The PDK used here is ASAP7 with modified .lib files: the timing, capacitance and power values were changed, while the .lef, .gds and wire RC files are unchanged. All results below are for the modified .lib, and differ from what the original PDK gives.

--- src/rtl/ssd_scan_ctrl.sv ---
// rtl/ssd_scan_ctrl.sv - eight-digit seven-segment scan controller with frame-synchronous loading
// Option macro: SSD_SCAN_CTRL_LEADING_ZERO_BLANK_EN (leading-zero suppression).
module ssd_scan_ctrl #(
   parameter int DIV          = 100000,
   parameter int BLANK_CYCLES = 1000
) (
   input  logic        ssd_scan_ctrl_port_clk,
   input  logic        ssd_scan_ctrl_port_rst_n,
   input  logic        ssd_scan_ctrl_port_load_valid,
   output logic        ssd_scan_ctrl_port_load_ready,
   input  logic [31:0] ssd_scan_ctrl_port_load_data,
   input  logic [7:0]  ssd_scan_ctrl_port_load_dp,
   input  logic [7:0]  ssd_scan_ctrl_port_load_en,
   output logic [7:0]  ssd_scan_ctrl_port_an,
   output logic [6:0]  ssd_scan_ctrl_port_cc,
   output logic        ssd_scan_ctrl_port_dp,
   output logic        ssd_scan_ctrl_port_frame_tick
);
   localparam int            CW         = $clog2(DIV);
   localparam logic [CW-1:0] SLOT_LAST  = CW'(DIV - 1);
   localparam logic [CW-1:0] BLANK_LAST = CW'(BLANK_CYCLES - 1);
   localparam logic [0:0]    ST_BLANK   = 1'b0;
   localparam logic [0:0]    ST_DRIVE   = 1'b1;

   logic [0:0]    state_q, state_d;
   logic [CW-1:0] cnt_q, cnt_d;
   logic [2:0]    idx_q, idx_d;
   logic [31:0]   act_data_q, act_data_d, pnd_data_q, pnd_data_d;
   logic [7:0]    act_dp_q, act_dp_d, act_en_q, act_en_d;
   logic [7:0]    pnd_dp_q, pnd_dp_d, pnd_en_q, pnd_en_d;
   logic          pend_q, pend_d;
   logic [7:0]    an_q, an_d;
   logic [6:0]    cc_q, cc_d;
   logic          dp_q, dp_d;
   logic          tick_q, tick_d;
   logic          boundary, xfer;
   logic [7:0]    vis_mask;
   logic [3:0]    nib;

   function automatic logic [6:0] glyph(input logic [3:0] n);
      case (n)
         4'h0:    glyph = 7'b1000000;
         4'h1:    glyph = 7'b1111001;
         4'h2:    glyph = 7'b0100100;
         4'h3:    glyph = 7'b0110000;
         4'h4:    glyph = 7'b0011001;
         4'h5:    glyph = 7'b0010010;
         4'h6:    glyph = 7'b0000010;
         4'h7:    glyph = 7'b1111000;
         4'h8:    glyph = 7'b0000000;
         4'h9:    glyph = 7'b0010000;
         4'hA:    glyph = 7'b0001000;
         4'hB:    glyph = 7'b0000011;
         4'hC:    glyph = 7'b1000110;
         4'hD:    glyph = 7'b0100001;
         4'hE:    glyph = 7'b0000110;
         default: glyph = 7'b0001110;
      endcase
   endfunction

   // The slot counter runs across the whole slot; BLANK occupies its first BLANK_CYCLES counts.
   always_comb begin
      state_d  = state_q;
      cnt_d    = cnt_q + 1'b1;
      idx_d    = idx_q;
      boundary = 1'b0;
      if (state_q == ST_BLANK) begin
         if (cnt_q == BLANK_LAST) state_d = ST_DRIVE;
      end else if (cnt_q == SLOT_LAST) begin
         state_d  = ST_BLANK;
         cnt_d    = '0;
         idx_d    = idx_q + 3'd1;
         boundary = (idx_q == 3'd7);
      end
   end

   always_comb begin
      xfer       = ssd_scan_ctrl_port_load_valid & ~pend_q;
      act_data_d = act_data_q;
      act_dp_d   = act_dp_q;
      act_en_d   = act_en_q;
      pnd_data_d = pnd_data_q;
      pnd_dp_d   = pnd_dp_q;
      pnd_en_d   = pnd_en_q;
      pend_d     = pend_q;
      if (boundary && pend_q) begin
         act_data_d = pnd_data_q;
         act_dp_d   = pnd_dp_q;
         act_en_d   = pnd_en_q;
         pend_d     = 1'b0;
      end
      // xfer and a boundary apply are mutually exclusive, since xfer needs pend_q low.
      if (xfer) begin
         pnd_data_d = ssd_scan_ctrl_port_load_data;
         pnd_dp_d   = ssd_scan_ctrl_port_load_dp;
         pnd_en_d   = ssd_scan_ctrl_port_load_en;
         pend_d     = 1'b1;
      end
   end

`ifdef SSD_SCAN_CTRL_LEADING_ZERO_BLANK_EN
   always_comb begin
      vis_mask = act_en_d;
      for (int k = 1; k < 8; k++) begin
         if (((act_data_d >> (4 * k)) == 32'd0) && !act_dp_d[k]) vis_mask[k] = 1'b0;
      end
   end
`else
   assign vis_mask = act_en_d;
`endif

   assign nib = act_data_d[4*idx_d +: 4];

   // Outputs are decoded from next-state values so the registered pins line up with the state.
   always_comb begin
      an_d   = 8'hFF;
      cc_d   = 7'h7F;
      dp_d   = 1'b1;
      tick_d = boundary;
      if (state_d == ST_DRIVE) begin
         an_d[idx_d] = ~vis_mask[idx_d];
         cc_d        = glyph(nib);
         dp_d        = ~act_dp_d[idx_d];
      end
   end

   always_ff @(posedge ssd_scan_ctrl_port_clk or negedge ssd_scan_ctrl_port_rst_n) begin
      if (!ssd_scan_ctrl_port_rst_n) begin
         state_q    <= ST_BLANK;
         cnt_q      <= '0;
         idx_q      <= 3'd0;
         act_data_q <= 32'd0;
         act_dp_q   <= 8'h00;
         act_en_q   <= 8'h00;
         pnd_data_q <= 32'd0;
         pnd_dp_q   <= 8'h00;
         pnd_en_q   <= 8'h00;
         pend_q     <= 1'b0;
         an_q       <= 8'hFF;
         cc_q       <= 7'h7F;
         dp_q       <= 1'b1;
         tick_q     <= 1'b0;
      end else begin
         state_q    <= state_d;
         cnt_q      <= cnt_d;
         idx_q      <= idx_d;
         act_data_q <= act_data_d;
         act_dp_q   <= act_dp_d;
         act_en_q   <= act_en_d;
         pnd_data_q <= pnd_data_d;
         pnd_dp_q   <= pnd_dp_d;
         pnd_en_q   <= pnd_en_d;
         pend_q     <= pend_d;
         an_q       <= an_d;
         cc_q       <= cc_d;
         dp_q       <= dp_d;
         tick_q     <= tick_d;
      end
   end

   assign ssd_scan_ctrl_port_load_ready = ~pend_q;
   assign ssd_scan_ctrl_port_an         = an_q;
   assign ssd_scan_ctrl_port_cc         = cc_q;
   assign ssd_scan_ctrl_port_dp         = dp_q;
   assign ssd_scan_ctrl_port_frame_tick = tick_q;

endmodule

--- config.mk ---
export PLATFORM = asap7
export DESIGN_NAME = ssd_scan_ctrl
export DESIGN_NICKNAME = d
export VERILOG_FILES = /design/src/rtl/ssd_scan_ctrl.sv
export SDC_FILE = /design/constraint.sdc
export NUM_CORES = 1
export LEC_CHECK = 0
export ABC_AREA = 1
export BC_NLDM_LIB_FILES = /design/modified/asap7sc7p5t_AO_RVT_FF_nldm_211120.lib /design/modified/asap7sc7p5t_INVBUF_RVT_FF_nldm_220122.lib /design/modified/asap7sc7p5t_OA_RVT_FF_nldm_211120.lib /design/modified/asap7sc7p5t_SIMPLE_RVT_FF_nldm_211120.lib /design/modified/asap7sc7p5t_SEQ_RVT_FF_nldm_220123.lib
export BUFFER_PORTS_ARGS = -buffer_cell BUFx4_ASAP7_75t_R
export CELL_PAD_IN_SITES_DETAIL_PLACEMENT = 1
export CELL_PAD_IN_SITES_GLOBAL_PLACEMENT = 1
export CORE_ASPECT_RATIO = 1.4
export CORE_MARGIN = 1
export CORE_UTILIZATION = 45
export CORNER = BC
export CTS_BUF_LIST = BUFx2_ASAP7_75t_R BUFx4_ASAP7_75t_R BUFx8_ASAP7_75t_R
export CTS_CLUSTER_DIAMETER = 20
export DETAILED_ROUTE_END_ITERATION = 6
export GPL_TIMING_DRIVEN = 0
export PLACE_DENSITY = 0.77
export SETUP_SLACK_MARGIN = 2.0
export SLEW_MARGIN = 20
export SYNTH_ARGS = -nofsm -noshare
export SYNTH_HDL_FRONTEND = slang
export SYNTH_SLANG_ARGS = --single-unit
--- constraint.sdc ---
# times in ps, capacitances in fF
create_clock -name ssd_scan_ctrl_port_clk -period 1075 [get_ports ssd_scan_ctrl_port_clk]
set_input_delay 53.75 -clock ssd_scan_ctrl_port_clk [delete_from_list [all_inputs] [get_ports ssd_scan_ctrl_port_clk]]
set_output_delay 53.75 -clock ssd_scan_ctrl_port_clk [all_outputs]
set_load 10 [all_outputs]
--- asap7_excerpts/config.mk ---
# Some lines of asap7/config.mk
# A value set with ?= is a default, which the design's own settings replace.
export DONT_USE_CELLS          = *x1p*_ASAP7* *xp*_ASAP7*
export DONT_USE_CELLS          += SDF* ICG*
export IO_PLACER_H             ?= M4
export IO_PLACER_V             ?= M5
export MIN_ROUTING_LAYER       ?= M2
export MIN_CLK_ROUTING_LAYER   ?= M4
export MAX_ROUTING_LAYER       ?= M7
--- asap7_excerpts/tech.lef ---
# Some lines of asap7/lef/asap7_tech_1x_201209.lef
LAYER M2
  TYPE ROUTING ;
  DIRECTION HORIZONTAL ;
  WIDTH 0.018 ;
  PITCH 0.045 0.036 ;
END M2
LAYER M3
  TYPE ROUTING ;
  DIRECTION VERTICAL ;
  PITCH 0.036 ;
  WIDTH 0.018 ;
END M3
LAYER M4
  TYPE ROUTING ;
  DIRECTION HORIZONTAL ;
  PITCH 0.048 ;
  WIDTH 0.024 ;
END M4
LAYER M5
  TYPE ROUTING ;
  DIRECTION VERTICAL ;
  PITCH 0.048 ;
  WIDTH 0.024 ;
END M5
LAYER M6
  TYPE ROUTING ;
  DIRECTION HORIZONTAL ;
  PITCH 0.064 ;
  WIDTH 0.032 ;
END M6
LAYER M7
  TYPE ROUTING ;
  DIRECTION VERTICAL ;
  PITCH 0.064 ;
  WIDTH 0.032 ;
  TYPE ROUTING ;
  DIRECTION VERTICAL ;
END M7
# Some lines of asap7/lef/asap7sc7p5t_28_R_1x_220121a.lef
SITE asap7sc7p5t
  CLASS CORE ;
  SIZE 0.054 BY 0.270 ;
END asap7sc7p5t
--- asap7_excerpts/setRC.tcl ---
# Some lines of asap7/setRC.tcl
# Resistance in kohm and capacitance in fF, per um of wire. Final timing uses extracted values instead.
set_layer_rc -layer M2 -resistance 4.62311E-02 -capacitance 1.84542E-01
set_layer_rc -layer M3 -resistance 3.63251E-02 -capacitance 1.53955E-01
set_layer_rc -layer M4 -resistance 2.03083E-02 -capacitance 1.89434E-01
set_layer_rc -layer M5 -resistance 1.93005E-02 -capacitance 1.71593E-01
set_layer_rc -layer M6 -resistance 1.18619E-02 -capacitance 1.76146E-01
set_layer_rc -layer M7 -resistance 1.25311E-02 -capacitance 1.47030E-01
set_wire_rc -signal -resistance 3.23151E-02 -capacitance 1.73323E-01
set_wire_rc -clock -resistance 5.13971E-02 -capacitance 1.44549E-01
--- asap7_excerpts/modified/cells.lib ---
/* Modified .lib (not the original ASAP7 values) */
/* An excerpt, not the whole library; the values are the modified ones that the flow read. Cells:
   for some kinds of gate, the type with the most instances after synthesis of the first run. It
   also covers part of the worst setup path after layout of the first run. Delay tables are given
   for some arcs of that path, cut to the rows and columns near its slews and loads. Where several
   tables fit an arc's edges, the slowest sets its delay; tables that set no delay on this path are
   left out. The other tables are samples, cut to their first index points. Units and nominal
   conditions, the same in each file, are given once. Everything else is left out. */
/* /design/modified/asap7sc7p5t_AO_RVT_FF_nldm_211120.lib (modified) */
library (asap7sc7p5t_AO_RVT_FF_nldm_211120) {
  delay_model : table_lookup;
  capacitive_load_unit (1,ff);
  leakage_power_unit : "1pW";
  time_unit : "1ps";
  voltage_unit : "1V";
  nom_voltage : 0.77;
  lu_table_template (delay_template_7x7_x1) {
    variable_1 : input_net_transition;
    variable_2 : total_output_net_capacitance;
  }
  power_lut_template (power_template_7x7_x1) {
    variable_1 : input_transition_time;
    variable_2 : total_output_net_capacitance;
  }
  cell (AO21x1_ASAP7_75t_R) {
    area : 0.08748;
    leakage_power () {
      value : 52.4897;
    }
    pin (Y) {
      direction : output;
      function : "(A1 * A2) + (B)";
      max_capacitance : 46.08;
      internal_power () {
        related_pin : "B";
        when : "(!A1 * !A2)";
        rise_power (power_template_7x7_x1) {
          index_1 ("5, 10");
          index_2 ("0.72, 1.44, 2.88");
          values ( \
            "0.0971591, 0.10173, 0.105694", \
            "0.092494, 0.0962551, 0.100358" \
          );
        }
      }
    }
    pin (A1) {
      direction : input;
      capacitance : 0.830811;
      rise_capacitance : 0.830811;
      fall_capacitance : 0.81954;
    }
    pin (A2) {
      direction : input;
      capacitance : 0.849792;
      rise_capacitance : 0.849792;
      fall_capacitance : 0.849561;
    }
    pin (B) {
      direction : input;
      capacitance : 0.85018;
      rise_capacitance : 0.839936;
      fall_capacitance : 0.85018;
    }
  }
  cell (AOI21x1_ASAP7_75t_R) {
    area : 0.11664;
    pin (Y) {
      direction : output;
      function : "(!A1 * !B) + (!A2 * !B)";
      max_capacitance : 23.04;
      timing () {
        related_pin : "B";
        timing_sense : negative_unate;
        timing_type : combinational;
        when : "(A1 * !A2)";
        cell_rise (delay_template_7x7_x1) {
          index_1 ("10, 20");
          index_2 ("0.72, 1.44");
          values ( \
            "9.8586, 11.9492", \
            "12.4743, 15.1016" \
          );
        }
      }
    }
    pin (A1) {
      direction : input;
      capacitance : 1.66132;
      rise_capacitance : 1.6392;
      fall_capacitance : 1.66132;
    }
    pin (A2) {
      direction : input;
      capacitance : 1.46029;
      rise_capacitance : 1.45905;
      fall_capacitance : 1.46029;
    }
    pin (B) {
      direction : input;
      capacitance : 1.66377;
      rise_capacitance : 1.66377;
      fall_capacitance : 1.66043;
    }
  }
}
/* /design/modified/asap7sc7p5t_INVBUF_RVT_FF_nldm_220122.lib (modified) */
library (asap7sc7p5t_INVBUF_RVT_FF_nldm_211120) {
  lu_table_template (delay_template_7x7_x1) {
    variable_1 : input_net_transition;
    variable_2 : total_output_net_capacitance;
  }
  cell (BUFx2_ASAP7_75t_R) {
    area : 0.0729;
    leakage_power () {
      value : 35.6612;
    }
    pin (Y) {
      direction : output;
      function : "A";
      max_capacitance : 92.16;
    }
    pin (A) {
      direction : input;
      capacitance : 0.836711;
      rise_capacitance : 0.836711;
      fall_capacitance : 0.836224;
    }
  }
  cell (BUFx6f_ASAP7_75t_R) {
    area : 0.1458;
    pin (Y) {
      direction : output;
      function : "A";
      max_capacitance : 184.32;
      timing () {
        related_pin : "A";
        timing_sense : positive_unate;
        timing_type : combinational;
        cell_fall (delay_template_7x7_x1) {
          index_1 ("20, 40");
          index_2 ("11.52, 23.04");
          values ( \
            "21.003, 25.9008", \
            "25.6803, 30.6838" \
          );
        }
      }
    }
    pin (A) {
      direction : input;
      capacitance : 1.93308;
      rise_capacitance : 1.93308;
      fall_capacitance : 1.92795;
    }
  }
  cell (INVx1_ASAP7_75t_R) {
    area : 0.04374;
    leakage_power () {
      value : 18.5912;
    }
    pin (Y) {
      direction : output;
      function : "!A";
      max_capacitance : 46.08;
    }
    pin (A) {
      direction : input;
      capacitance : 0.772599;
      rise_capacitance : 0.772556;
      fall_capacitance : 0.772599;
    }
  }
  cell (INVx2_ASAP7_75t_R) {
    area : 0.05832;
    pin (Y) {
      direction : output;
      function : "!A";
      max_capacitance : 92.16;
      timing () {
        related_pin : "A";
        timing_sense : negative_unate;
        timing_type : combinational;
        cell_rise (delay_template_7x7_x1) {
          index_1 ("40, 80");
          index_2 ("1.44, 2.88");
          values ( \
            "11.966, 16.2967", \
            "16.0693, 21.979" \
          );
        }
      }
    }
    pin (A) {
      direction : input;
      capacitance : 1.49211;
      rise_capacitance : 1.49102;
      fall_capacitance : 1.49211;
    }
  }
}
/* /design/modified/asap7sc7p5t_OA_RVT_FF_nldm_211120.lib (modified) */
library (asap7sc7p5t_OA_RVT_FF_nldm_211120) {
  lu_table_template (delay_template_7x7_x1) {
    variable_1 : input_net_transition;
    variable_2 : total_output_net_capacitance;
  }
  cell (OA21x2_ASAP7_75t_R) {
    area : 0.10206;
    leakage_power () {
      value : 54.4608;
    }
    pin (Y) {
      direction : output;
      function : "(A1 * B) + (A2 * B)";
      max_capacitance : 92.16;
      timing () {
        related_pin : "A1";
        timing_sense : positive_unate;
        timing_type : combinational;
        cell_rise (delay_template_7x7_x1) {
          index_1 ("5, 10, 20");
          index_2 ("1.44, 2.88");
          values ( \
            "21.6187, 25.1166", \
            "23.6388, 27.1375", \
            "27.5118, 30.9745" \
          );
        }
      }
    }
    pin (A1) {
      direction : input;
      capacitance : 0.748212;
      rise_capacitance : 0.738245;
      fall_capacitance : 0.748212;
    }
    pin (A2) {
      direction : input;
      capacitance : 0.784673;
      rise_capacitance : 0.784673;
      fall_capacitance : 0.784589;
    }
    pin (B) {
      direction : input;
      capacitance : 0.769948;
      rise_capacitance : 0.769948;
      fall_capacitance : 0.761395;
    }
  }
}
/* /design/modified/asap7sc7p5t_SIMPLE_RVT_FF_nldm_211120.lib (modified) */
library (asap7sc7p5t_SIMPLE_RVT_FF_nldm_250407) {
  lu_table_template (delay_template_7x7) {
    variable_1 : input_net_transition;
    variable_2 : total_output_net_capacitance;
  }
  power_lut_template (power_template_7x7) {
    variable_1 : input_transition_time;
    variable_2 : total_output_net_capacitance;
  }
  cell (AND2x4_ASAP7_75t_R) {
    area : 0.1458;
    pin (Y) {
      direction : output;
      function : "(A * B)";
      max_capacitance : 184.32;
      timing () {
        related_pin : "A";
        timing_sense : positive_unate;
        timing_type : combinational;
        cell_rise (delay_template_7x7) {
          index_1 ("20, 40");
          index_2 ("2.88, 5.76, 11.52");
          values ( \
            "16.667, 19.1556, 23.4579", \
            "19.0705, 21.6074, 25.9755" \
          );
        }
      }
    }
    pin (A) {
      direction : input;
      capacitance : 1.61345;
      rise_capacitance : 1.61345;
      fall_capacitance : 1.58112;
    }
    pin (B) {
      direction : input;
      capacitance : 1.55484;
      rise_capacitance : 1.55208;
      fall_capacitance : 1.55484;
    }
  }
  cell (AND3x1_ASAP7_75t_R) {
    area : 0.08748;
    cell_leakage_power : 30.9515;
    leakage_power () {
      value : 30.9515;
    }
    pin (Y) {
      direction : output;
      function : "(A * B * C)";
      max_capacitance : 46.08;
    }
    pin (A) {
      direction : input;
      capacitance : 0.93425;
      rise_capacitance : 0.932963;
      fall_capacitance : 0.93425;
    }
    pin (B) {
      direction : input;
      capacitance : 0.875799;
      rise_capacitance : 0.875799;
      fall_capacitance : 0.859825;
    }
    pin (C) {
      direction : input;
      capacitance : 0.922946;
      rise_capacitance : 0.922946;
      fall_capacitance : 0.905874;
    }
  }
  cell (NAND2x1_ASAP7_75t_R) {
    area : 0.08748;
    cell_leakage_power : 35.7812;
    leakage_power () {
      value : 35.7812;
    }
    pin (Y) {
      direction : output;
      function : "(!A) + (!B)";
      max_capacitance : 46.08;
      internal_power () {
        related_pin : "B";
        rise_power (power_template_7x7) {
          index_1 ("5, 10, 20");
          index_2 ("0.72, 1.44");
          values ( \
            "0.214963, 0.235024", \
            "0.196059, 0.213464", \
            "0.189376, 0.199788" \
          );
        }
      }
    }
    pin (A) {
      direction : input;
      capacitance : 1.06819;
      rise_capacitance : 1.06819;
      fall_capacitance : 1.03486;
    }
    pin (B) {
      direction : input;
      capacitance : 1.06974;
      rise_capacitance : 1.06815;
      fall_capacitance : 1.06974;
    }
  }
  cell (NAND3x1_ASAP7_75t_R) {
    area : 0.16038;
    pin (Y) {
      direction : output;
      function : "(!A) + (!B) + (!C)";
      max_capacitance : 46.08;
      timing () {
        related_pin : "B";
        timing_sense : negative_unate;
        timing_type : combinational;
        cell_rise (delay_template_7x7) {
          index_1 ("20, 40");
          index_2 ("0.72, 1.44");
          values ( \
            "14.4898, 16.8528", \
            "19.2667, 22.3012" \
          );
        }
      }
    }
    pin (A) {
      direction : input;
      capacitance : 1.40647;
      rise_capacitance : 1.40211;
      fall_capacitance : 1.40647;
    }
    pin (B) {
      direction : input;
      capacitance : 1.36814;
      rise_capacitance : 1.36814;
      fall_capacitance : 1.32371;
    }
    pin (C) {
      direction : input;
      capacitance : 1.32008;
      rise_capacitance : 1.32008;
      fall_capacitance : 1.27087;
    }
  }
  cell (NOR2x1_ASAP7_75t_R) {
    area : 0.08748;
    cell_leakage_power : 20.6428;
    leakage_power () {
      value : 20.6428;
    }
    pin (Y) {
      direction : output;
      function : "(!A * !B)";
      max_capacitance : 46.08;
      timing () {
        related_pin : "A";
        timing_sense : negative_unate;
        timing_type : combinational;
        cell_rise (delay_template_7x7) {
          index_1 ("5, 10, 20");
          index_2 ("0.72, 1.44, 2.88");
          values ( \
            "11.8755, 15.1818, 21.6485", \
            "14.0086, 17.4204, 23.9195", \
            "16.7567, 20.8245, 28.0461" \
          );
        }
      }
    }
    pin (A) {
      direction : input;
      capacitance : 1.1657;
      rise_capacitance : 1.12644;
      fall_capacitance : 1.1657;
    }
    pin (B) {
      direction : input;
      capacitance : 1.18148;
      rise_capacitance : 1.18148;
      fall_capacitance : 1.17939;
    }
  }
  cell (OR2x2_ASAP7_75t_R) {
    area : 0.08748;
    cell_leakage_power : 66.2154;
    leakage_power () {
      value : 66.2154;
    }
    pin (Y) {
      direction : output;
      function : "(A) + (B)";
      max_capacitance : 92.16;
      timing () {
        related_pin : "A";
        timing_sense : positive_unate;
        timing_type : combinational;
        cell_rise (delay_template_7x7) {
          index_1 ("5, 10, 20");
          index_2 ("1.44, 2.88, 5.76");
          values ( \
            "22.1397, 25.7904, 32.2262", \
            "24.5588, 28.2001, 34.6478", \
            "29.1181, 32.7593, 39.1899" \
          );
        }
      }
    }
    pin (A) {
      direction : input;
      capacitance : 0.849696;
      rise_capacitance : 0.831036;
      fall_capacitance : 0.849696;
    }
    pin (B) {
      direction : input;
      capacitance : 0.846622;
      rise_capacitance : 0.846622;
      fall_capacitance : 0.845777;
    }
  }
  cell (TIEHIx1_ASAP7_75t_R) {
    area : 0.04374;
    cell_leakage_power : 0.380532;
    leakage_power () {
      value : 0.380532;
    }
    pin (H) {
      direction : output;
      function : "1";
    }
  }
  cell (XOR2x2_ASAP7_75t_R) {
    area : 0.16038;
    cell_leakage_power : 63.088;
    leakage_power () {
      value : 63.088;
    }
    pin (Y) {
      direction : output;
      function : "(A * !B) + (!A * B)";
      max_capacitance : 92.16;
      timing () {
        related_pin : "A";
        timing_sense : non_unate;
        timing_type : combinational;
        cell_rise (delay_template_7x7) {
          index_1 ("5, 10");
          index_2 ("1.44, 2.88, 5.76");
          values ( \
            "40.3699, 44.888, 52.5792", \
            "42.9343, 47.4596, 55.1492" \
          );
        }
      }
    }
    pin (A) {
      direction : input;
      capacitance : 0.995826;
      rise_capacitance : 0.918719;
      fall_capacitance : 0.995826;
    }
    pin (B) {
      direction : input;
      capacitance : 1.08174;
      rise_capacitance : 1.08174;
      fall_capacitance : 1.0752;
    }
  }
}
/* /design/modified/asap7sc7p5t_SEQ_RVT_FF_nldm_220123.lib (modified) */
library (asap7sc7p5t_SEQ_RVT_FF_nldm_220123) {
  lu_table_template (delay_template_7x7) {
    variable_1 : input_net_transition;
    variable_2 : total_output_net_capacitance;
  }
  power_lut_template (passive_power_template_7x1) {
    variable_1 : input_transition_time;
  }
  cell (DFFASRHQNx1_ASAP7_75t_R) {
    area : 0.37908;
    leakage_power () {
      value : 91.5221;
    }
    pin (QN) {
      direction : output;
      function : "IQN";
      max_capacitance : 46.08;
      timing () {
        related_pin : "CLK";
        timing_sense : non_unate;
        timing_type : rising_edge;
        cell_fall (delay_template_7x7) {
          index_1 ("10, 20");
          index_2 ("1.44, 2.88, 5.76");
          values ( \
            "56.2504, 64.7146, 77.6194", \
            "59.997, 68.4728, 81.3782" \
          );
        }
      }
    }
    pin (CLK) {
      direction : input;
      capacitance : 0.699381;
      rise_capacitance : 0.699381;
      fall_capacitance : 0.699112;
      internal_power () {
        when : "(!D * !RESETN * !SETN * !QN)";
        rise_power (passive_power_template_7x1) {
          index_1 ("5, 10, 20");
          values ( \
            "0.28767, 0.283508, 0.279476" \
          );
        }
      }
    }
    pin (D) {
      direction : input;
      capacitance : 0.866566;
      rise_capacitance : 0.866566;
      fall_capacitance : 0.86251;
    }
    pin (RESETN) {
      direction : input;
      capacitance : 1.11604;
      rise_capacitance : 1.11604;
      fall_capacitance : 1.11242;
    }
    pin (SETN) {
      direction : input;
      capacitance : 1.6186;
      rise_capacitance : 1.61533;
      fall_capacitance : 1.6186;
    }
    ff (IQN,IQNN) {
      clear : "!SETN";
      clocked_on : "CLK";
      next_state : "!D";
      preset : "!RESETN";
    }
  }
}
(results with the modified .lib)
# --- Cells and area after synthesis of the first run, for the excerpt's cell types ---
synth_cell_usage:
  columns: ["lib_cell", "count", "area_um2"]
  rows:
  - ["NAND2x1", 155, 13.559]
  - ["DFFASRHQNx1", 135, 51.176]
  - ["INVx1", 97, 4.243]
  - ["NAND3x1", 54, 8.661]
  - ["AO21x1", 54, 4.724]
  - ["OA21x2", 38, 3.878]
  - ["AND3x1", 34, 2.974]
  - ["NOR2x1", 17, 1.487]
  - ["BUFx2", 15, 1.094]
  - ["AOI21x1", 13, 1.516]
  - ["INVx2", 11, 0.642]
  - ["XOR2x2", 9, 1.443]
  - ["BUFx6f", 8, 1.166]
  - ["AND2x4", 5, 0.729]
  - ["OR2x2", 1, 0.087]
  - ["TIEHIx1", 1, 0.044]
  - ["other types (18)", 68, 9.710]
  - ["total", 715, 107.134]

# --- Cell delays on the worst setup path of the routed design of the first run ---
# With extracted wires. A load is pins plus wire; the timer also models wire resistance, so a delay can differ from the table's value at that load.
layout_path_start:
  kind: "register -> register"
  launch_clock_arrival_ps: 67.0
layout_path_arcs:
  columns: ["lib_cell", "arc", "edges", "wire_delay_in_ps", "input_transition_ps", "fanout", "load_cap_fF", "cell_delay_ps"]
  rows:
  - ["DFFASRHQNx1", "CLK->QN", "rise->fall", 0.0, 14.2, 4, 4.61, 73.7]
  - ["INVx2", "A->Y", "fall->rise", 0.6, 50.0, 2, 1.90, 14.5]
  - ["AND4x2", "D->Y", "rise->rise", 0.1, 17.7, 6, 8.51, 39.5]
  - ["AND2x4", "A->Y", "rise->rise", 1.6, 35.0, 4, 7.71, 21.9]
  - ["NAND3x2", "C->Y", "rise->fall", 1.2, 16.9, 3, 6.45, 14.2]
  - ["NAND2x2", "A->Y", "fall->rise", 0.6, 29.9, 9, 15.16, 34.9]
  - ["INVx4", "A->Y", "rise->fall", 3.3, 58.4, 8, 14.89, 25.3]
  - ["BUFx6f", "A->Y", "fall->fall", 0.7, 36.3, 10, 15.22, 25.4]
  - ["AOI21x1", "B->Y", "fall->rise", 2.3, 19.9, 1, 1.17, 14.1]
  - ["NAND2x1", "A->Y", "rise->fall", 0.1, 17.2, 2, 2.65, 12.3]
  - ["NAND2x1", "B->Y", "fall->rise", 0.2, 17.6, 1, 1.15, 11.5]
  - ["NAND2x1", "B->Y", "rise->fall", 0.1, 14.8, 1, 2.08, 10.9]
  - ["NAND2x2", "A->Y", "fall->rise", 0.1, 15.7, 10, 14.07, 26.4]
  - ["NAND3x1", "A->Y", "rise->fall", 5.5, 56.2, 2, 2.51, 17.8]
  - ["NAND3x1", "B->Y", "fall->rise", 0.1, 26.3, 1, 1.29, 18.0]
  - ["NAND2x1", "A->Y", "rise->fall", 0.1, 21.8, 1, 1.18, 9.3]
  - ["NAND2x1", "B->Y", "fall->rise", 0.1, 11.0, 1, 1.03, 9.3]
layout_capture:
  arrival_ps: 462.8
  required_ps: 1122.7
  path_slack_ps: 659.9

(results with the modified .lib)
==> results of run 1 <==
through the flow:
stage | utilization (%) | cells
after floorplan | - | 849
after CTS | 54.95 | 1087
after global placement | 52.56 | 1050
after global routing | 54.95 | 1087
final | 54.95 | 1087
after detailed placement | 52.94 | 1052
logic make-up after synthesis:
| family | count (synthesis) |
|---|---|
| AO/OA/AOI/OAI | 116 |
| XOR/XNOR | 9 |
| buffers and inverters | 143 |
| flip-flops | 135 |
| other | 1 |
| AND/OR/NAND/NOR | 311 |
layer usage:
| metal | global-route usage [%] | vias to the layer above |
|---|---|---|
| M7 | 0 | - |
| M6 | 0 | 0 |
| M5 | 2.600 | 0 |
| M4 | 2.250 | 60 |
| M3 | 20.27 | 223 |
| M2 | 16.36 | 3754 |
| M1 | - | 2555 |
how the worst max path moves through the flow:
stage                     slack (ps)                        to  startpoint
after floorplan                  695  ssd_scan_ctrl_port_cc[0]   cnt_q[13]
after global placement           666  ssd_scan_ctrl_port_cc[0]    cnt_q[0]
after detailed placement         666  ssd_scan_ctrl_port_cc[0]    cnt_q[0]
after CTS                        661  ssd_scan_ctrl_port_cc[0]    cnt_q[0]
after global routing             644  ssd_scan_ctrl_port_cc[0]    cnt_q[0]
final                            660  ssd_scan_ctrl_port_cc[0]    cnt_q[0]
sequential cells by signal, summed over array words and instances, names as in the netlist:
name,cells
ssd_scan_ctrl_port_an,8
pnd_dp_q,8
pend_q,1
idx_q,3
act_data_q,32
pnd_data_q,32
act_dp_q,8
state_q,1
ssd_scan_ctrl_port_cc,7
cnt_q,17
ssd_scan_ctrl_port_dp,1
act_en_q,8
ssd_scan_ctrl_port_frame_tick,1
pnd_en_q,8
synthesized netlist by cell type (3+ instances only):
| cell | number | area share [%] |
|---|---|---|
| INVx4 | 3 | 0.24 |
| AOI21x1 | 13 | 1.4 |
| AND2x4 | 5 | 0.68 |
| OAI21x1 | 6 | 0.65 |
| AND4x2 | 3 | 0.33 |
| INVx2 | 11 | 0.60 |
| DFFASRHQNx1 | 135 | 48 |
| XOR2x2 | 9 | 1.3 |
| BUFx2 | 15 | 1.0 |
| OA21x2 | 38 | 3.6 |
| NAND3x2 | 6 | 1.6 |
| BUFx6f | 8 | 1.1 |
| AO21x1 | 54 | 4.4 |
| AND2x2 | 7 | 0.57 |
| AND3x1 | 34 | 2.8 |
| NOR2x1 | 17 | 1.4 |
| NAND2x1 | 155 | 13 |
| NAND2x2 | 22 | 3.0 |
| OA211x2 | 4 | 0.44 |
| NAND3x1 | 54 | 8.1 |
| BUFx12f | 3 | 0.73 |
| INVx1 | 97 | 4.0 |
layout make-up:
cell class | instances | area [µm²] | area share [%]
Sequential cell | 135 | 51.18 | 39.56
Multi-Input combinational cell | 436 | 47.14 | 36.44
Timing Repair Buffer | 72 | 7.946 | 6.142
Tie cell | 135 | 5.905 | 4.564
Inverter | 113 | 5.322 | 4.114
Tap cell | 134 | 3.907 | 3.020
Clock buffer | 22 | 3.776 | 2.919
Buffer | 30 | 3.455 | 2.671
Clock inverter | 10 | 0.7436 | 0.5748
power groups by stage:
| stage | combinational [W] | clock, W | sequential (W) |
|---|---|---|---|
| 2_1_floorplan | 0.0000213 | 0 | 0.000128 |
| 3_3_place_gp | 0.0000365 | 0 | 0.000129 |
| 3_5_place_dp | 0.0000389 | 0 | 0.000129 |
| 4_1_cts | 0.0000394 | 0.000229 | 0.000126 |
| 5_1_grt | 0.0000413 | 0.000235 | 0.000126 |
| 6_report | 0.0000393 | 0.000228 | 0.000126 |
timing repair:
item | 4_1_cts | 5_1_grt
setup buffers | 0 | 0
hold buffers | 3 | 0
endpoints found under the setup margin | 0 | 0
hold endpoints to repair | 39 | 0
==> results.md, run 1 <==
* Starting density of the core at 45.51%
* Combinational fraction of design power at 10.0%
* Synthesized area per cell at 0.1498 µm²
* Largest net degree at the start of global routing at 46
* Antenna viol nets, final at 0
* Gr usage total at 8.606%
* Post-Route WL at 2029 µm
* Commonest non-fill, non-tap cell in the layout: NAND2x1
* Clock latency on the worst-skew pair at 69 ps
* Die W at 15.04 µm
* Simple-gate portion of the synthesized area at 32.01%
* Net Sw Frac at 31.37%
* Hold Vio Cnt, Final at 0
* CTS tree: built
* Internal at 0.0002694 W
* Worst Hold Class: input pin to register
* Most Frequent Cell on Critical Path: NAND2x1
* Fmax at 2409 MHz
* Ant. Diodes at 0
* Top sig layer: M5
* Min cycle time layout at 415.1 ps
* Pre-Repair DR Iteration Count at 3
* Setup TNS at 0 ps
* CP Data Arrival Time at 463 ps
* Leak at 34.94 nW
* Yosys reg bits at 135
* Top Ports at 69
* GR Overflow Total at 0
* Synthesized area at 107.1 µm²
* Placed wire-length estimate at 1574 µm
* GPL Wtd Cong at 0.5489
* Filler instances at 1633
* Clock transition at path regs at 16 ps
* Area share of xor/xnor cells in the synthesized design at 1.347%
* Worst Path Buf+Inv at 3
* CP Depth at 16
* PD cells at 3035 mW/mm²
* Unrepaired setup endpoints after global routing: no
* CP max FO at 10
* Core ar. at 235.4 µm²
* CP required at 1123 ps
* Crit-path max cell delay at 74 ps
* Largest family of logic cells by synthesized area: simple AND/OR/NAND/NOR gates
* Yosys cell types at 34
* CTS max path bufs at 2
* Cells after synthesis at 715
* Fin area at 129.4 µm²
* Flop-to-flop setup slack at 660 ps
* Worst hold path endpoint: pnd_dp_q[1]
* Post-route clock period utilization at 38.61%
* Fraction of layout cells with a size suffix above 1 at 25.71%
* Seq/Total Area, Yosys at 47.77%
* Final Net Count at 991
* Endpoints failing setup at 0
* Clk sink count at 135
* Reg-to-reg critical path endpoint: ssd_scan_ctrl_port_cc[0]
* Vert. Die Dim at 20.26 µm
* DP Area at 124.6 µm²
* M2 Routed Length at 683 µm
* Worst Hold Depth at 2
* Via density at 6.064
* M3 WL at 1171 µm
* Sequential share of power at 32.0%
* Nature of the critical path startpoint: register
* Root Driver: BUFx4
* M4 WL at 106 µm
* Drt drc at 0
* Pre-CTS WS at 666.0 ps
* Pwr Total at 0.0003926 W
* H-tree depth at 4
* Via count at 6592
* R2R Path Start: cnt_q[0]
* Synth Flop Type: DFFASRHQNx1
* Setup crit end kind: register
* Switching power of the nets at 0.0001232 W
* Ys async rst share at 100.0%
* Critical-path cell list: INVx2 -> AND4x2 -> AND2x4 -> NAND3x2 -> NAND2x2 -> INVx4 -> BUFx6f -> AOI21x1 -> NAND2x1 -> NAND2x1 -> NAND2x1 -> NAND2x2 -> NAND3x1 -> NAND3x1 -> NAND2x1 -> NAND2x1
* Yosys warns at 1
* FP Rows at 67
* Commonest non-fill, non-tap cells in the layout: NAND2x1, DFFASRHQNx1, TIEHIx1, INVx1, BUFx4
* Post-DR wirelength/cell at 1.867 µm
* Area Overhead vs Synth at 20.75%
* Slew @ Worst Pin at 132.4 ps
* Slew Limit Fails at 0
* Skew final at 5.286 ps
* Cts bufs inserted at 17
* Fin worst setup slack at 659.9 ps
* Die Area at 304.7 µm²
* Slowest CP cell: DFFASRHQNx1
* Family with the most delay on the worst path: simple AND/OR/NAND/NOR gates
* Max Cap Viol at 0
* WHS at 4.887 ps
* Post-synthesis compound-gate area fraction at 10.64%
* Status: finished, final reports clean
* First-pass GRT wire length at 3318 µm
* Initial DRC count at 81
* Max_slew headroom at 58.62%
* Beginning of the worst hold path: ssd_scan_ctrl_port_load_dp[1]
* Path type of the worst setup path: register to register
* FF-to-FF path depth at 16
* Adder-cell share of the synthesized area at 0%
* Vias in the first global route at 6711
* Port-buffer cells at 67
* VDD IR max at 1208 µV
* Clock power share at 58.0%
* Post_cts resized at 0
(Power assumes the default switching activity.)
==> run 2: changes to the inputs <==
--- a/config.mk
+++ b/config.mk
@@ -5,7 +5,7 @@
 export SDC_FILE = /design/constraint.sdc
 export NUM_CORES = 1
 export LEC_CHECK = 0
-export ABC_AREA = 1
+export ABC_AREA = 0
 export BC_NLDM_LIB_FILES = /design/modified/asap7sc7p5t_AO_RVT_FF_nldm_211120.lib /design/modified/asap7sc7p5t_INVBUF_RVT_FF_nldm_220122.lib /design/modified/asap7sc7p5t_OA_RVT_FF_nldm_211120.lib /design/modified/asap7sc7p5t_SIMPLE_RVT_FF_nldm_211120.lib /design/modified/asap7sc7p5t_SEQ_RVT_FF_nldm_220123.lib
 export BUFFER_PORTS_ARGS = -buffer_cell BUFx4_ASAP7_75t_R
 export CELL_PAD_IN_SITES_DETAIL_PLACEMENT = 1
==> constraint.sdc (replaced) <==
# times in ps, capacitances in fF
create_clock -name ssd_scan_ctrl_port_clk -period 420 [get_ports ssd_scan_ctrl_port_clk]
set_input_delay 21 -clock ssd_scan_ctrl_port_clk [delete_from_list [all_inputs] [get_ports ssd_scan_ctrl_port_clk]]
set_output_delay 21 -clock ssd_scan_ctrl_port_clk [all_outputs]
set_load 10 [all_outputs]
(results with the modified .lib)
==> run 2 against run 1 <==
The run now ends with setup timing unresolved. First-iteration DRC count grew 130%. Clock power grew 150%. Sequential power grew to 2.7 times the previous value. Global-route usage grew 2.1 points.
==> results.md, run 2 <==
* Post-route clock period utilization at 111.8% (+73 points)
* Largest net degree at the start of global routing at 51 (+11%)
* Post-DR wirelength/cell at 2.080 µm (+11%)
* First-pass GRT wire length at 3820 µm (+15%)
* Clock latency on the worst-skew pair at 69 ps (about the same)
* Synth area leader: DFFASRHQNx1
* Vert. Die Dim at 19.44 µm (-4.0%)
* GR Overflow Total at 0 (unchanged)
* Cells after synthesis at 602 (-16%)
* Fin worst setup slack at -49.45 ps (-709.4 ps)
* Flop-to-flop setup slack at -49 ps (-709 ps)
* Top-count cell post-synth: DFFASRHQNx1
* Top cell types by occurrence after synthesis: DFFASRHQNx1, AND2x2, AO21x1
* Commonest non-fill, non-tap cell in the layout: BUFx2
* Setup crit end kind: register
* Synthesized area at 97.73 µm² (-8.8%)
* Internal at 0.0007038 W (+160%)
* Max_slew headroom at 35.04% (-24 points)
* Slew Limit Fails at 0 (unchanged)
* Switching power of the nets at 0.0003579 W (+190%)
* Antenna viol nets, final at 0 (unchanged)
* CP Data Arrival Time at 518 ps (+55 ps)
* Max Cap Viol at 0 (unchanged)
* Initial DRC count at 189 (+130%)
* Status: finished with violations
* Die W at 14.45 µm (-3.9%)
* CP required at 468 ps (-654 ps)
* Combinational fraction of design power at 15.0% (+5.0 points)
* Ant. Diodes at 0 (unchanged)
* CP max FO at 7 (-3)
* R2R Path Start: state_q
* Reg-to-reg critical path endpoint: ssd_scan_ctrl_port_cc[0]
* Endpoints failing setup at 10 (+10)
* Worst Hold Class: input pin to async pin
* FF-to-FF path depth at 11 (-5)
* GPL Wtd Cong at 0.5819 (+6.0%)
* Starting density of the core at 45.54% (about the same)
* Via count at 7413 (+12%)
* Inst Count DP at 934 (-11%)
* Slew @ Worst Pin at 207.9 ps (+75.45 ps)
* Unrepaired setup endpoints after global routing: yes
* Root Driver: BUFx4
* Core ar. at 214.6 µm² (-8.8%)
* Synth Flop Type: DFFASRHQNx1
* Via density at 6.446 (+6.3%)
* Setup TNS at -394.5 ps (-394.5 ps)
* Biggest regs: act_data_q: 32 flops, pnd_data_q: 32 flops, cnt_q: 17 flops
* Fmax at 2130 MHz (-12%)
* Post-Route WL at 2392 µm (+18%)
* Final Net Count at 1060 (+7.0%)
* Port-buffer cells at 68 (+1.5%)
* Yosys reg bits at 135 (unchanged)
* Die Area at 280.9 µm² (-7.8%)
* Cts bufs inserted at 17 (unchanged)
* Placed wire-length estimate at 1596 µm (+1.4%)
* Net Sw Frac at 33.71% (+2.3 points)
* PD cells at 7873 mW/mm² (+160%)
* CTS max path bufs at 2 (unchanged)
* Vias in the first global route at 7494 (+12%)
* Clock transition at path regs at 16 ps (about the same)
* Sequential share of power at 31.9% (about the same)
* Seq/Total Area, Yosys at 52.36% (+4.6 points)
* CTS tree: built
* Pre-CTS WS at -99.00 ps (-765.0 ps)
* Nature of the critical path startpoint: register
* Skew final at 4.829 ps (-0.4575 ps)
* Yosys cell types at 36 (+5.9%)
* Min cycle time layout at 469.5 ps (+54.37 ps)
* Top Ports at 69 (unchanged)
* Ys async rst share at 100.0% (unchanged)
* Final cell utilization of the core at 62.84% (+7.9 points)
* Top cell type's share of synthesized area at 52.36% (+4.6 points)
* H-tree depth at 4 (unchanged)
* Path type of the worst setup path: register to register
* Post-Layout Cell Count at 1150 (+5.8%)
* Clock power share at 53.1% (-4.9 points)
* Synth top area cells: DFFASRHQNx1, AND2x2, AOI21x1, AO21x1, NOR2x1
* Failing checks: setup timing
* Drt drc at 0 (unchanged)
* Fraction of layout cells with a size suffix above 1 at 45.01% (+19 points)
* Area Overhead vs Synth at 38.00%
* Leak at 36.32 nW (+4.0%)
* VDD IR max at 3347 µV (+180%)
* Commonest non-fill, non-tap cells in the layout: BUFx2, DFFASRHQNx1, TIEHIx1, BUFx4, AND2x2
* Hold Vio Cnt, Final at 0 (unchanged)
* Clk sink count at 135 (unchanged)
* Gr usage total at 10.67% (+2.1 points)
* Pre-Repair DR Iteration Count at 4 (+1)
* FP Rows at 64 (-4.5%)
* Synthesized area per cell at 0.1623 µm² (+8.3%)
* Yosys warns at 1 (unchanged)
-- run 2: cell count changes after synthesis, moves of 12 or more --
cell	previous run	this run
NAND2x1	155	14
BUFx2	15	33
AND2x2	7	70
INVx1	97	45
AO221x1	0	18
OR4x1	0	13
OR3x1	1	13
NOR2x1	17	43
OA21x2	38	10
NAND2x2	22	0
NAND3x1	54	2
AOI21x1	13	38
-- run 2: logic make-up after synthesis --
| group | synth area share (%) |
|---|---|
| compound gates | 21.44 |
| simple gates | 19.07 |
| flops | 52.36 |
| other cells | 0.04476 |
| buf+inv | 4.640 |
| xor+xnor | 2.312 |
| fa+ha+maj | 0.1343 |
-- run 2: metal layers --
metal	GRT usage (%)	up-vias	wire length, µm
M1	-	2761	-
M2	19.86	4246	780
M3	25.53	332	1413
M4	2.560	74	127
M5	3.320	0	70
M6	0	0	0
M7	0	-	0
-- run 2: per-stage QoR --
stage	power, W	hold WS [ps]	area (µm²)
floorplan	0.0003962	-13.56	104.4
global placement	0.0004383	40.81	115.1
detailed placement	0.0004450	32.77	115.9
CTS	0.001062	1.574	134.1
global route	0.001089	0.8512	134.9
finish	0.001062	1.600	134.9
-- run 2: power by group through the flow --
| stage | Combinational [W] | Sequential (W) | Clock [W] |
|---|---|---|---|
| floorplan | 0.0000549 | 0.000341 | 0 |
| global placement | 0.0000927 | 0.000346 | 0 |
| detailed placement | 0.0000996 | 0.000345 | 0 |
| CTS | 0.000156 | 0.000338 | 0.000568 |
| global route | 0.000166 | 0.000339 | 0.000584 |
| finish | 0.000159 | 0.000339 | 0.000564 |
-- run 2: final cells by class --
type / count / area (µm²)
clock buffer: 19 / 3.251
buffer: 33 / 2.756
inverter: 47 / 2.143
tap: 128 / 3.732
fill: 1534 / 79.75
tie: 135 / 5.905
multi-input combinational: 386 / 42.76
clock inverter: 13 / 1.152
timing repair buffer: 254 / 21.99
sequential: 135 / 51.18
-- run 2: worst max-delay path by stage --
| stage | depth (start not counted) | endpoint | startpoint | slack (ps) |
|---|---|---|---|---|
| floorplan | 10 | ssd_scan_ctrl_port_cc[0] | cnt_q[15] | -68 |
| global placement | 11 | ssd_scan_ctrl_port_cc[3] | cnt_q[15] | -93 |
| detailed placement | 11 | ssd_scan_ctrl_port_cc[3] | cnt_q[15] | -99 |
| CTS | 11 | ssd_scan_ctrl_port_cc[0] | cnt_q[15] | -47 |
| global route | 11 | ssd_scan_ctrl_port_cc[0] | state_q | -57 |
| finish | 11 | ssd_scan_ctrl_port_cc[0] | state_q | -49 |
-- run 2: critical path, stage by stage, from the launching register on --
cell and delay (ps):
DFFASRHQNx1 61, OR2x2 34, OR5x1 61, BUFx3 21, OR5x1 53, XNOR2x2 57, INVx5 14, OA31x2 33
AO211x2 30, NAND2x2 22, XNOR2x1 33, AO211x2 26
-- run 2: timing repair --
item | in CTS | in global routing
pin swaps | 26 | 25
resized for setup | 7 | 5
setup buffers | 36 | 8
setup endpoints to repair | 31 | 16
hold buffers | 141 | 0
hold endpoints to repair | 91 | 0
